==> config.mk <==
export PLATFORM = asap7
export DESIGN_NAME = sprite_slot_ctrl_flat
export DESIGN_NICKNAME = d
export VERILOG_FILES = /design/src/rtl/sprite_pkg.sv /design/src/rtl/sprite_slot_ctrl_if.sv /design/src/rtl/sprite_pix_mux.sv /design/src/rtl/sprite_slot_ctrl.sv /design/src/flat_wrapper.sv
export SDC_FILE = /design/constraint.sdc
export NUM_CORES = 1
export LEC_CHECK = 0
export ABC_AREA = 1
export ABC_CLOCK_PERIOD_IN_PS = 1240
export BUFFER_PORTS_ARGS = -buffer_cell BUFx2_ASAP7_75t_R
export CAP_MARGIN = 20
export CORE_ASPECT_RATIO = 0.6
export CORE_MARGIN = 1
export CORE_UTILIZATION = 45
export CORNER = WC
export DETAILED_ROUTE_END_ITERATION = 8
export PLACE_DENSITY_LB_ADDON = 0.12
export REMOVE_ABC_BUFFERS = 1
export SYNTH_ARGS = -nofsm -noshare
export SYNTH_HDL_FRONTEND = slang
export SYNTH_HIERARCHICAL = 1
export SYNTH_MINIMUM_KEEP_SIZE = 0
export SYNTH_SLANG_ARGS = --single-unit
==> constraint.sdc <==
# times in ps, capacitances in fF
create_clock -name clk -period 1240 [get_ports clk]
set_clock_uncertainty 20 [all_clocks]
set_input_delay 248 -clock clk [delete_from_list [all_inputs] [get_ports clk]]
set_output_delay 248 -clock clk [all_outputs]
set_load 1 [all_outputs]
==> src/rtl/sprite_pkg.sv <==
// Shared definitions for the sprite slot scheduler: FSM encoding, default widths
// and the on-screen sprite width helper.
package sprite_pkg;

    typedef enum logic [1:0] {
        IDLE,
        SCAN,
        SPAWN
    } state_t;

    localparam int CORDW_DEF     = 11;
    localparam int SPR_DATAW_DEF = 3;

    function automatic int spr_screen_w(input int width, input int scale);
        return width << scale;
    endfunction

endpackage

==> src/rtl/sprite_slot_ctrl_if.sv <==
// Game-logic side of the sprite scheduler: frame strobe, scroll speed and the
// spawn request/acknowledge handshake.
interface sprite_slot_ctrl_if
    import sprite_pkg::*;
#(
    parameter int CORDW = CORDW_DEF
) ();

    logic                    frame;
    logic                    spawn_req;
    logic signed [CORDW-1:0] spawn_y;
    logic [3:0]              speed;
    logic                    spawn_ack;
    logic                    spawn_drop;

    modport master (
        output frame, spawn_req, spawn_y, speed,
        input  spawn_ack, spawn_drop
    );

    modport slave (
        input  frame, spawn_req, spawn_y, speed,
        output spawn_ack, spawn_drop
    );

endinterface

==> src/rtl/sprite_pix_mux.sv <==
// Fixed-priority sprite pixel compositor (lowest slot wins) with a sticky
// player/sprite collision flag.
module sprite_pix_mux
    import sprite_pkg::*;
#(
    parameter int N_SPR     = 4,
    parameter int SPR_DATAW = SPR_DATAW_DEF
) (
    input  logic                       clk,
    input  logic                       rst,
    input  logic [N_SPR-1:0]           spr_en,
    input  logic [N_SPR-1:0]           spr_drawing,
    input  logic [N_SPR*SPR_DATAW-1:0] spr_pix,
    input  logic                       player_drawing,
    input  logic                       hit_clr,
    output logic [SPR_DATAW-1:0]       pix_out,
    output logic                       drawing_out,
    output logic                       hit
);

    logic [N_SPR-1:0]     act;
    logic [SPR_DATAW-1:0] pix_sel;

    assign act = spr_drawing & spr_en;

    // Walk from the highest slot down so the lowest active slot is written last.
    always_comb begin
        pix_sel = '0;
        for (int i = N_SPR - 1; i >= 0; i--) begin
            if (act[i]) pix_sel = spr_pix[i*SPR_DATAW +: SPR_DATAW];
        end
    end

    always_ff @(posedge clk) begin
        if (rst) begin
            pix_out     <= '0;
            drawing_out <= 1'b0;
            hit         <= 1'b0;
        end else begin
            pix_out     <= pix_sel;
            drawing_out <= |act;
            // A collision in the same cycle as the frame clear must not be lost.
            if (player_drawing && |act) hit <= 1'b1;
            else if (hit_clr)           hit <= 1'b0;
        end
    end

endmodule

==> src/rtl/sprite_slot_ctrl.sv <==
// Per-frame sprite slot scheduler: scrolls and retires active slots one per
// cycle after each frame pulse, then allocates the lowest free slot to a pending spawn.
module sprite_slot_ctrl
    import sprite_pkg::*;
#(
    parameter int N_SPR     = 4,
    parameter int CORDW     = CORDW_DEF,
    parameter int H_RES     = 640,
    parameter int SPR_WIDTH = 16,
    parameter int SPR_SCALE = 1,
    parameter int SPR_DATAW = SPR_DATAW_DEF
) (
    input  logic                         clk,
    input  logic                         rst,
    sprite_slot_ctrl_if.slave            ctl,
    output logic [N_SPR-1:0]             spr_en,
    output logic [N_SPR*CORDW-1:0]       sprx_bus,
    output logic [N_SPR*CORDW-1:0]       spry_bus,
    input  logic [N_SPR-1:0]             spr_drawing,
    input  logic [N_SPR*SPR_DATAW-1:0]   spr_pix,
    input  logic                         player_drawing,
    output logic [SPR_DATAW-1:0]         pix_out,
    output logic                         drawing_out,
    output logic                         hit,
    output logic                         busy,
    output logic [$clog2(N_SPR+1)-1:0]   active_cnt
);

    localparam int SCR_W = spr_screen_w(SPR_WIDTH, SPR_SCALE);
    localparam int IDXW  = $clog2(N_SPR);
    localparam int CNTW  = $clog2(N_SPR + 1);
    localparam logic [IDXW-1:0]         LAST_IDX = IDXW'(N_SPR - 1);
    localparam logic signed [CORDW:0]   X_LIM    = -(CORDW+1)'(SCR_W);

    state_t                  state, state_nxt;
    logic [IDXW-1:0]         idx;
    logic signed [CORDW-1:0] pos_x [N_SPR];
    logic signed [CORDW-1:0] pos_y [N_SPR];
    logic                    pend;
    logic signed [CORDW-1:0] pend_y;
    logic signed [CORDW:0]   x_new;
    logic                    accept, scan_hit, retire, alloc, free_found;
    logic [IDXW-1:0]         free_idx;
    logic [N_SPR-1:0]        en_nxt;

    assign accept   = (state == IDLE) && ctl.frame;
    assign busy     = (state != IDLE);
    assign scan_hit = (state == SCAN) && spr_en[idx];

    // NOTE: every always_comb assigns its outputs a default first so no path infers a latch.
    always_comb begin
        state_nxt = state;
        case (state)
            IDLE:    if (ctl.frame)       state_nxt = SCAN;
            SCAN:    if (idx == LAST_IDX) state_nxt = SPAWN;
            SPAWN:                        state_nxt = IDLE;
            default:                      state_nxt = IDLE;
        endcase
    end

    // One bit wider than a coordinate so a sprite near the left edge cannot wrap.
    assign x_new  = {pos_x[idx][CORDW-1], pos_x[idx]} - {{(CORDW-3){1'b0}}, ctl.speed};
    assign retire = scan_hit && (x_new <= X_LIM);

    always_comb begin
        free_found = 1'b0;
        free_idx   = '0;
        for (int i = N_SPR - 1; i >= 0; i--) begin
            if (!spr_en[i]) begin
                free_found = 1'b1;
                free_idx   = IDXW'(i);
            end
        end
    end

    assign alloc = (state == SPAWN) && pend && free_found;

    always_comb begin
        en_nxt = spr_en;
        if (retire) en_nxt[idx]      = 1'b0;
        if (alloc)  en_nxt[free_idx] = 1'b1;
    end

    // NOTE: non-blocking assignments so every register samples pre-edge values.
    always_ff @(posedge clk) begin
        if (rst) begin
            state          <= IDLE;
            idx            <= '0;
            spr_en         <= '0;
            active_cnt     <= '0;
            pend           <= 1'b0;
            pend_y         <= '0;
            ctl.spawn_ack  <= 1'b0;
            ctl.spawn_drop <= 1'b0;
            // NOTE: positions drive the engines directly, so the array is reset like any register.
            for (int i = 0; i < N_SPR; i++) begin
                pos_x[i] <= '0;
                pos_y[i] <= '0;
            end
        end else begin
            state      <= state_nxt;
            spr_en     <= en_nxt;
            active_cnt <= CNTW'($countones(en_nxt));

            if (accept)                                idx <= '0;
            else if (state == SCAN && idx != LAST_IDX) idx <= idx + 1'b1;

            if (scan_hit && !retire) pos_x[idx] <= x_new[CORDW-1:0];
            if (alloc) begin
                pos_x[free_idx] <= CORDW'(H_RES);
                pos_y[free_idx] <= pend_y;
            end

            ctl.spawn_ack  <= alloc;
            ctl.spawn_drop <= ctl.spawn_req && pend && !alloc;
            if (ctl.spawn_req && (!pend || alloc)) begin
                pend   <= 1'b1;
                pend_y <= ctl.spawn_y;
            end else if (alloc) begin
                pend <= 1'b0;
            end
        end
    end

    for (genvar g = 0; g < N_SPR; g++) begin : g_bus
        assign sprx_bus[g*CORDW +: CORDW] = pos_x[g];
        assign spry_bus[g*CORDW +: CORDW] = pos_y[g];
    end

    sprite_pix_mux #(
        .N_SPR     (N_SPR),
        .SPR_DATAW (SPR_DATAW)
    ) u_pix_mux (
        .clk            (clk),
        .rst            (rst),
        .spr_en         (spr_en),
        .spr_drawing    (spr_drawing),
        .spr_pix        (spr_pix),
        .player_drawing (player_drawing),
        .hit_clr        (accept),
        .pix_out        (pix_out),
        .drawing_out    (drawing_out),
        .hit            (hit)
    );

endmodule
==> src/flat_wrapper.sv <==
// flat-port wrapper written by rule: the top's interface ports become plain ports
module sprite_slot_ctrl_flat import sprite_pkg::*;
#(
    parameter int N_SPR     = 4,
    parameter int CORDW     = CORDW_DEF,
    parameter int H_RES     = 640,
    parameter int SPR_WIDTH = 16,
    parameter int SPR_SCALE = 1,
    parameter int SPR_DATAW = SPR_DATAW_DEF
)
  (clk, rst, spr_en, sprx_bus, spry_bus, spr_drawing, spr_pix, player_drawing, pix_out, drawing_out, hit, busy, active_cnt, ctl_frame, ctl_spawn_req, ctl_spawn_y, ctl_speed, ctl_spawn_ack, ctl_spawn_drop);
  sprite_slot_ctrl_if #(.CORDW(CORDW)) ctl_i ();
  input  logic clk;
  input  logic rst;
  output logic [N_SPR-1:0] spr_en;
  output logic [N_SPR*CORDW-1:0] sprx_bus;
  output logic [N_SPR*CORDW-1:0] spry_bus;
  input  logic [N_SPR-1:0] spr_drawing;
  input  logic [N_SPR*SPR_DATAW-1:0] spr_pix;
  input  logic player_drawing;
  output logic [SPR_DATAW-1:0] pix_out;
  output logic drawing_out;
  output logic hit;
  output logic busy;
  output logic [$clog2(N_SPR+1)-1:0] active_cnt;
  input wire logic [$bits(ctl_i.frame)-1:0] ctl_frame;
  input wire logic [$bits(ctl_i.spawn_req)-1:0] ctl_spawn_req;
  input wire logic [$bits(ctl_i.spawn_y)-1:0] ctl_spawn_y;
  input wire logic [$bits(ctl_i.speed)-1:0] ctl_speed;
  output wire logic [$bits(ctl_i.spawn_ack)-1:0] ctl_spawn_ack;
  output wire logic [$bits(ctl_i.spawn_drop)-1:0] ctl_spawn_drop;
  assign ctl_i.frame = ctl_frame;
  assign ctl_i.spawn_req = ctl_spawn_req;
  assign ctl_i.spawn_y = ctl_spawn_y;
  assign ctl_i.speed = ctl_speed;
  assign ctl_spawn_ack = ctl_i.spawn_ack;
  assign ctl_spawn_drop = ctl_i.spawn_drop;
  sprite_slot_ctrl #(.N_SPR(N_SPR), .CORDW(CORDW), .H_RES(H_RES), .SPR_WIDTH(SPR_WIDTH), .SPR_SCALE(SPR_SCALE), .SPR_DATAW(SPR_DATAW)) u_core (.clk(clk), .rst(rst), .ctl(ctl_i), .spr_en(spr_en), .sprx_bus(sprx_bus), .spry_bus(spry_bus), .spr_drawing(spr_drawing), .spr_pix(spr_pix), .player_drawing(player_drawing), .pix_out(pix_out), .drawing_out(drawing_out), .hit(hit), .busy(busy), .active_cnt(active_cnt));
endmodule
==> impl_metrics.ini <==
[timing]
worst_pin_slew_ps = 240
drv_slew = 0
rsz0062_at_grt = false
setup_viol = 0
period_minus_slack_ps = 1112
slew-limit-headroom_pct = 24.9
hold_violations = 0
max_freq_mhz = 899
fin_crit_sh_pct = 89.7

[finish]
fill_cells = 1095
area_growth_pct = 13.3
finalNonFillerCells = 954
drive_above_1_share_pct = 27.8
final_nets = 897
num_antenna_cells = 0

[floorplan]
dieHeight_um = 13.3
initial_core_util_pct = 45.9
die_x_um = 20.8
placementRows = 41
die-area_um2 = 275
core_region_area_um2 = 207
ios = 139

[power]
p_total_uw = 216
power.switching_uw = 53.7
pwr-share-seq_pct = 43.0
pwr-share-clk_pct = 49.2
p_sw_share_pct = 24.9
p_int_uw = 161
p_leak_nw = 1480
combPwrFrac_pct = 7.8
power_density_nw_per_um2 = 2010
ir_worst_vdd_mv = 0.929

[yosys]
synth.distinct_cells = 38
async_flop_share_pct = 0
synth_top_cell_by_area = DFFHQNx1
yosys.cell_count.top_type = INVx1
ys_ff_latch = 120
netlist_instances = 777
ys_top_cells_by_area = DFFHQNx1, OAI21x1, INVx1, NOR2x1, NAND3x1
synth_top_area_share_pct = 36.8
syn_area_um2 = 95.0
syn_avg_cell_area_um2 = 0.122
synth_ff_type = DFFHQNx1
ys_seq_area_share_pct = 36.8
synth_common_cells = INVx1, DFFHQNx1, OAI21x1, BUFx2, NOR2x1
ys.warnings.count = 34

[setup_path]
worstRegToRegCells = 20
rrSetupSlack_ps = 128
cp_cell_sequence = BUFx2, NAND2x1, INVx1, OAI21x1, NAND2x1, FAx1, AOI21x1, NAND2x2, NAND2x1, INVx2, AOI21x1, OAI21x1, NOR2x1, AOI21x1, NOR3x2, AOI21x1, BUFx2, NAND2x1, OAI21x1, OAI21x1
reg2reg_to = u_core/pos_x[3][3]
cp_num_buf_inv = 4
cp.arrival_ps = 1200
crit_required_ps = 1328
cpLargestDelayFamily = simple AND/OR/NAND/NOR gates
slowest_stage = DFFHQNx2
worst_setup_path_end_kind = flip-flop
slowest_delay_ps = 137
cp_max_fo = 15
start_kind = flip-flop
worstSetupPathType = reg2reg

[clock_network]
tritoncts = done
cts_setup_buffers = 0
clk_latency_ps = 123
htreeDepth = 4
hold_buffers = 0
clock_sinks = 120
cts.repair.resized = 0
clk_pin_slew_ps = 23
clock_path_buffers = 2
cts_inserted_buffers = 17
cts_root_buffer = BUFx4

[grt]
grt_max_degree = 34
grt_pass1_wl_mm = 3.23
globalRouteTotalUtil_pct = 9.22
grt_pass1_vias = 6310
gr-total-overflow = 0

[min_path]
holdCritPathClass = reg2reg
hold_end = u_core/pos_x[1][7]
hp-start = u_core/pos_x[1][7]
whs_path_depth = 1

[outcome]
outcome = finished, final reports clean

[detailed_routing]
drt-initial-drc-count = 89
wl_m4_um = 244
postRouteAntennaNets = 0
firstDrtPassIters = 4
vias = 6808
avgRoutedWirePerCell_um = 2.19
viasPerCell = 7.14
drc = 0
m3WireLength_um = 826
wl_m2_um = 953
wl_mm = 2.09

[placed_design]
io_buffers = 138
place.gp.congestion = 0.564
place_inst = 922
hpwl_mm = 1.65

[job]
cap_violations = 0
[flip-flops by register name, indices dropped and copies added, names as in the netlist, named ones only]
signal                        flops
u_core/state                      2
u_core/idx                        2
u_core/u_pix_mux/hit              1
u_core/pos_x                     44
u_core/u_pix_mux/drawing_out      1
u_core/ctl.spawn_drop             1
u_core/pend                       1
u_core/pend_y                    11
u_core/pos_y                     44
u_core/ctl.spawn_ack              1
u_core/spr_en                     4
u_core/u_pix_mux/pix_out          3
u_core/active_cnt                 3
[cell families after synthesis]
kind of cell    count (synthesis)  synth area share (%)
fa+ha+maj                       2                 0.430
compound gates                218                  26.5
flops                         120                  36.8
buf+inv                       245                  14.9
simple gates                  186                  20.3
xor+xnor                        6                  1.01
[how the worst max path moves through the flow]
| stage | start | end | cells past startpoint |
|---|---|---|---|
| after detailed placement | flip-flop | u_core/pos_x[3][9] | 20 |
| final | flip-flop | u_core/pos_x[3][3] | 20 |
| after global routing | flip-flop | u_core/pos_x[3][3] | 20 |
| after floorplan | flip-flop | u_core/pos_x[0][0] | 18 |
| after global placement | flip-flop | u_core/pos_x[3][5] | 20 |
| after CTS | flip-flop | u_core/pos_x[3][9] | 20 |
[layer usage]
layer / vias up / GRT usage, % / share of wire (%)
M1: 2633 / - / -
M2: 3645 / 24.5 / 46
M3: 451 / 14.9 / 40
M4: 77 / 3.53 / 12
M5: 2 / 2.67 / 3.0
M6: 0 / 0 / 0
M7: - / 0 / 0
[power groups by stage]
stage | sequential, mW | clock (mW) | combinational [mW]
floorplan | 0.0961 | 0 | 0.0120
global placement | 0.0958 | 0 | 0.0165
detailed placement | 0.0958 | 0 | 0.0167
CTS | 0.0928 | 0.107 | 0.0168
global route | 0.0928 | 0.110 | 0.0177
finish | 0.0928 | 0.106 | 0.0168
[metrics by stage]
step / hold slack [ps] / setup TNS, ps / setup slack (ps) / area (µm²) / utilization, %
final: 56.6 / 0 / 128 / 108 / 52.0
after global routing: 60.0 / 0 / 73.3 / 108 / 52.0
after CTS: 56.9 / 0 / 126 / 108 / 52.0
after detailed placement: 56.7 / 0 / 138 / 101 / 48.9
after global placement: 55.9 / 0 / 173 / 101 / 48.9
after floorplan: 54.3 / -1288 / -67.4 / 88.2 / -
[area by class of cell]
cell class                 count  area [µm²]  area share (%)
sequential                   120        35.0            32.5
clock buffer                  21        4.42            4.10
inverter                     163        7.42            6.90
multi-input combinational    412        45.8            42.6
tap                           82        2.39            2.22
timing repair buffer         145        10.6            9.82
clock inverter                11        2.01            1.87
[worst reg2reg max path: stages, from the launching register on]
cell	delay, ps
DFFHQNx2	137
BUFx2	89
NAND2x1	49
INVx1	22
OAI21x1	36
NAND2x1	27
FAx1	62
AOI21x1	49
NAND2x2	34
NAND2x1	32
INVx2	28
AOI21x1	25
OAI21x1	29
NOR2x1	21
AOI21x1	56
NOR3x2	58
AOI21x1	37
BUFx2	101
NAND2x1	115
OAI21x1	47
OAI21x1	25
[cell usage in the layout (no fill, tap or decap), drive strengths merged]
| master | count |
|---|---|
| AND4 | 1 |
| AND2 | 20 |
| NOR2 | 60 |
| OA22 | 1 |
| FA | 2 |
| NAND3 | 31 |
| AO22 | 2 |
| AO32 | 33 |
| AND3 | 21 |
| CKINVDC | 4 |
| AOI21 | 30 |
| BUF | 166 |
| XNOR2 | 1 |
| XOR2 | 5 |
| OA21 | 8 |
| OA211 | 11 |
| DFFHQN | 120 |
| OR2 | 2 |
| INV | 170 |
| NOR3 | 2 |
| OR4 | 1 |
| NAND2 | 47 |
| OAI21 | 83 |
| AO21 | 30 |
| AOI211 | 4 |
| OR3 | 1 |
| OAI22 | 16 |
Power figures use the tool's default switching activity.
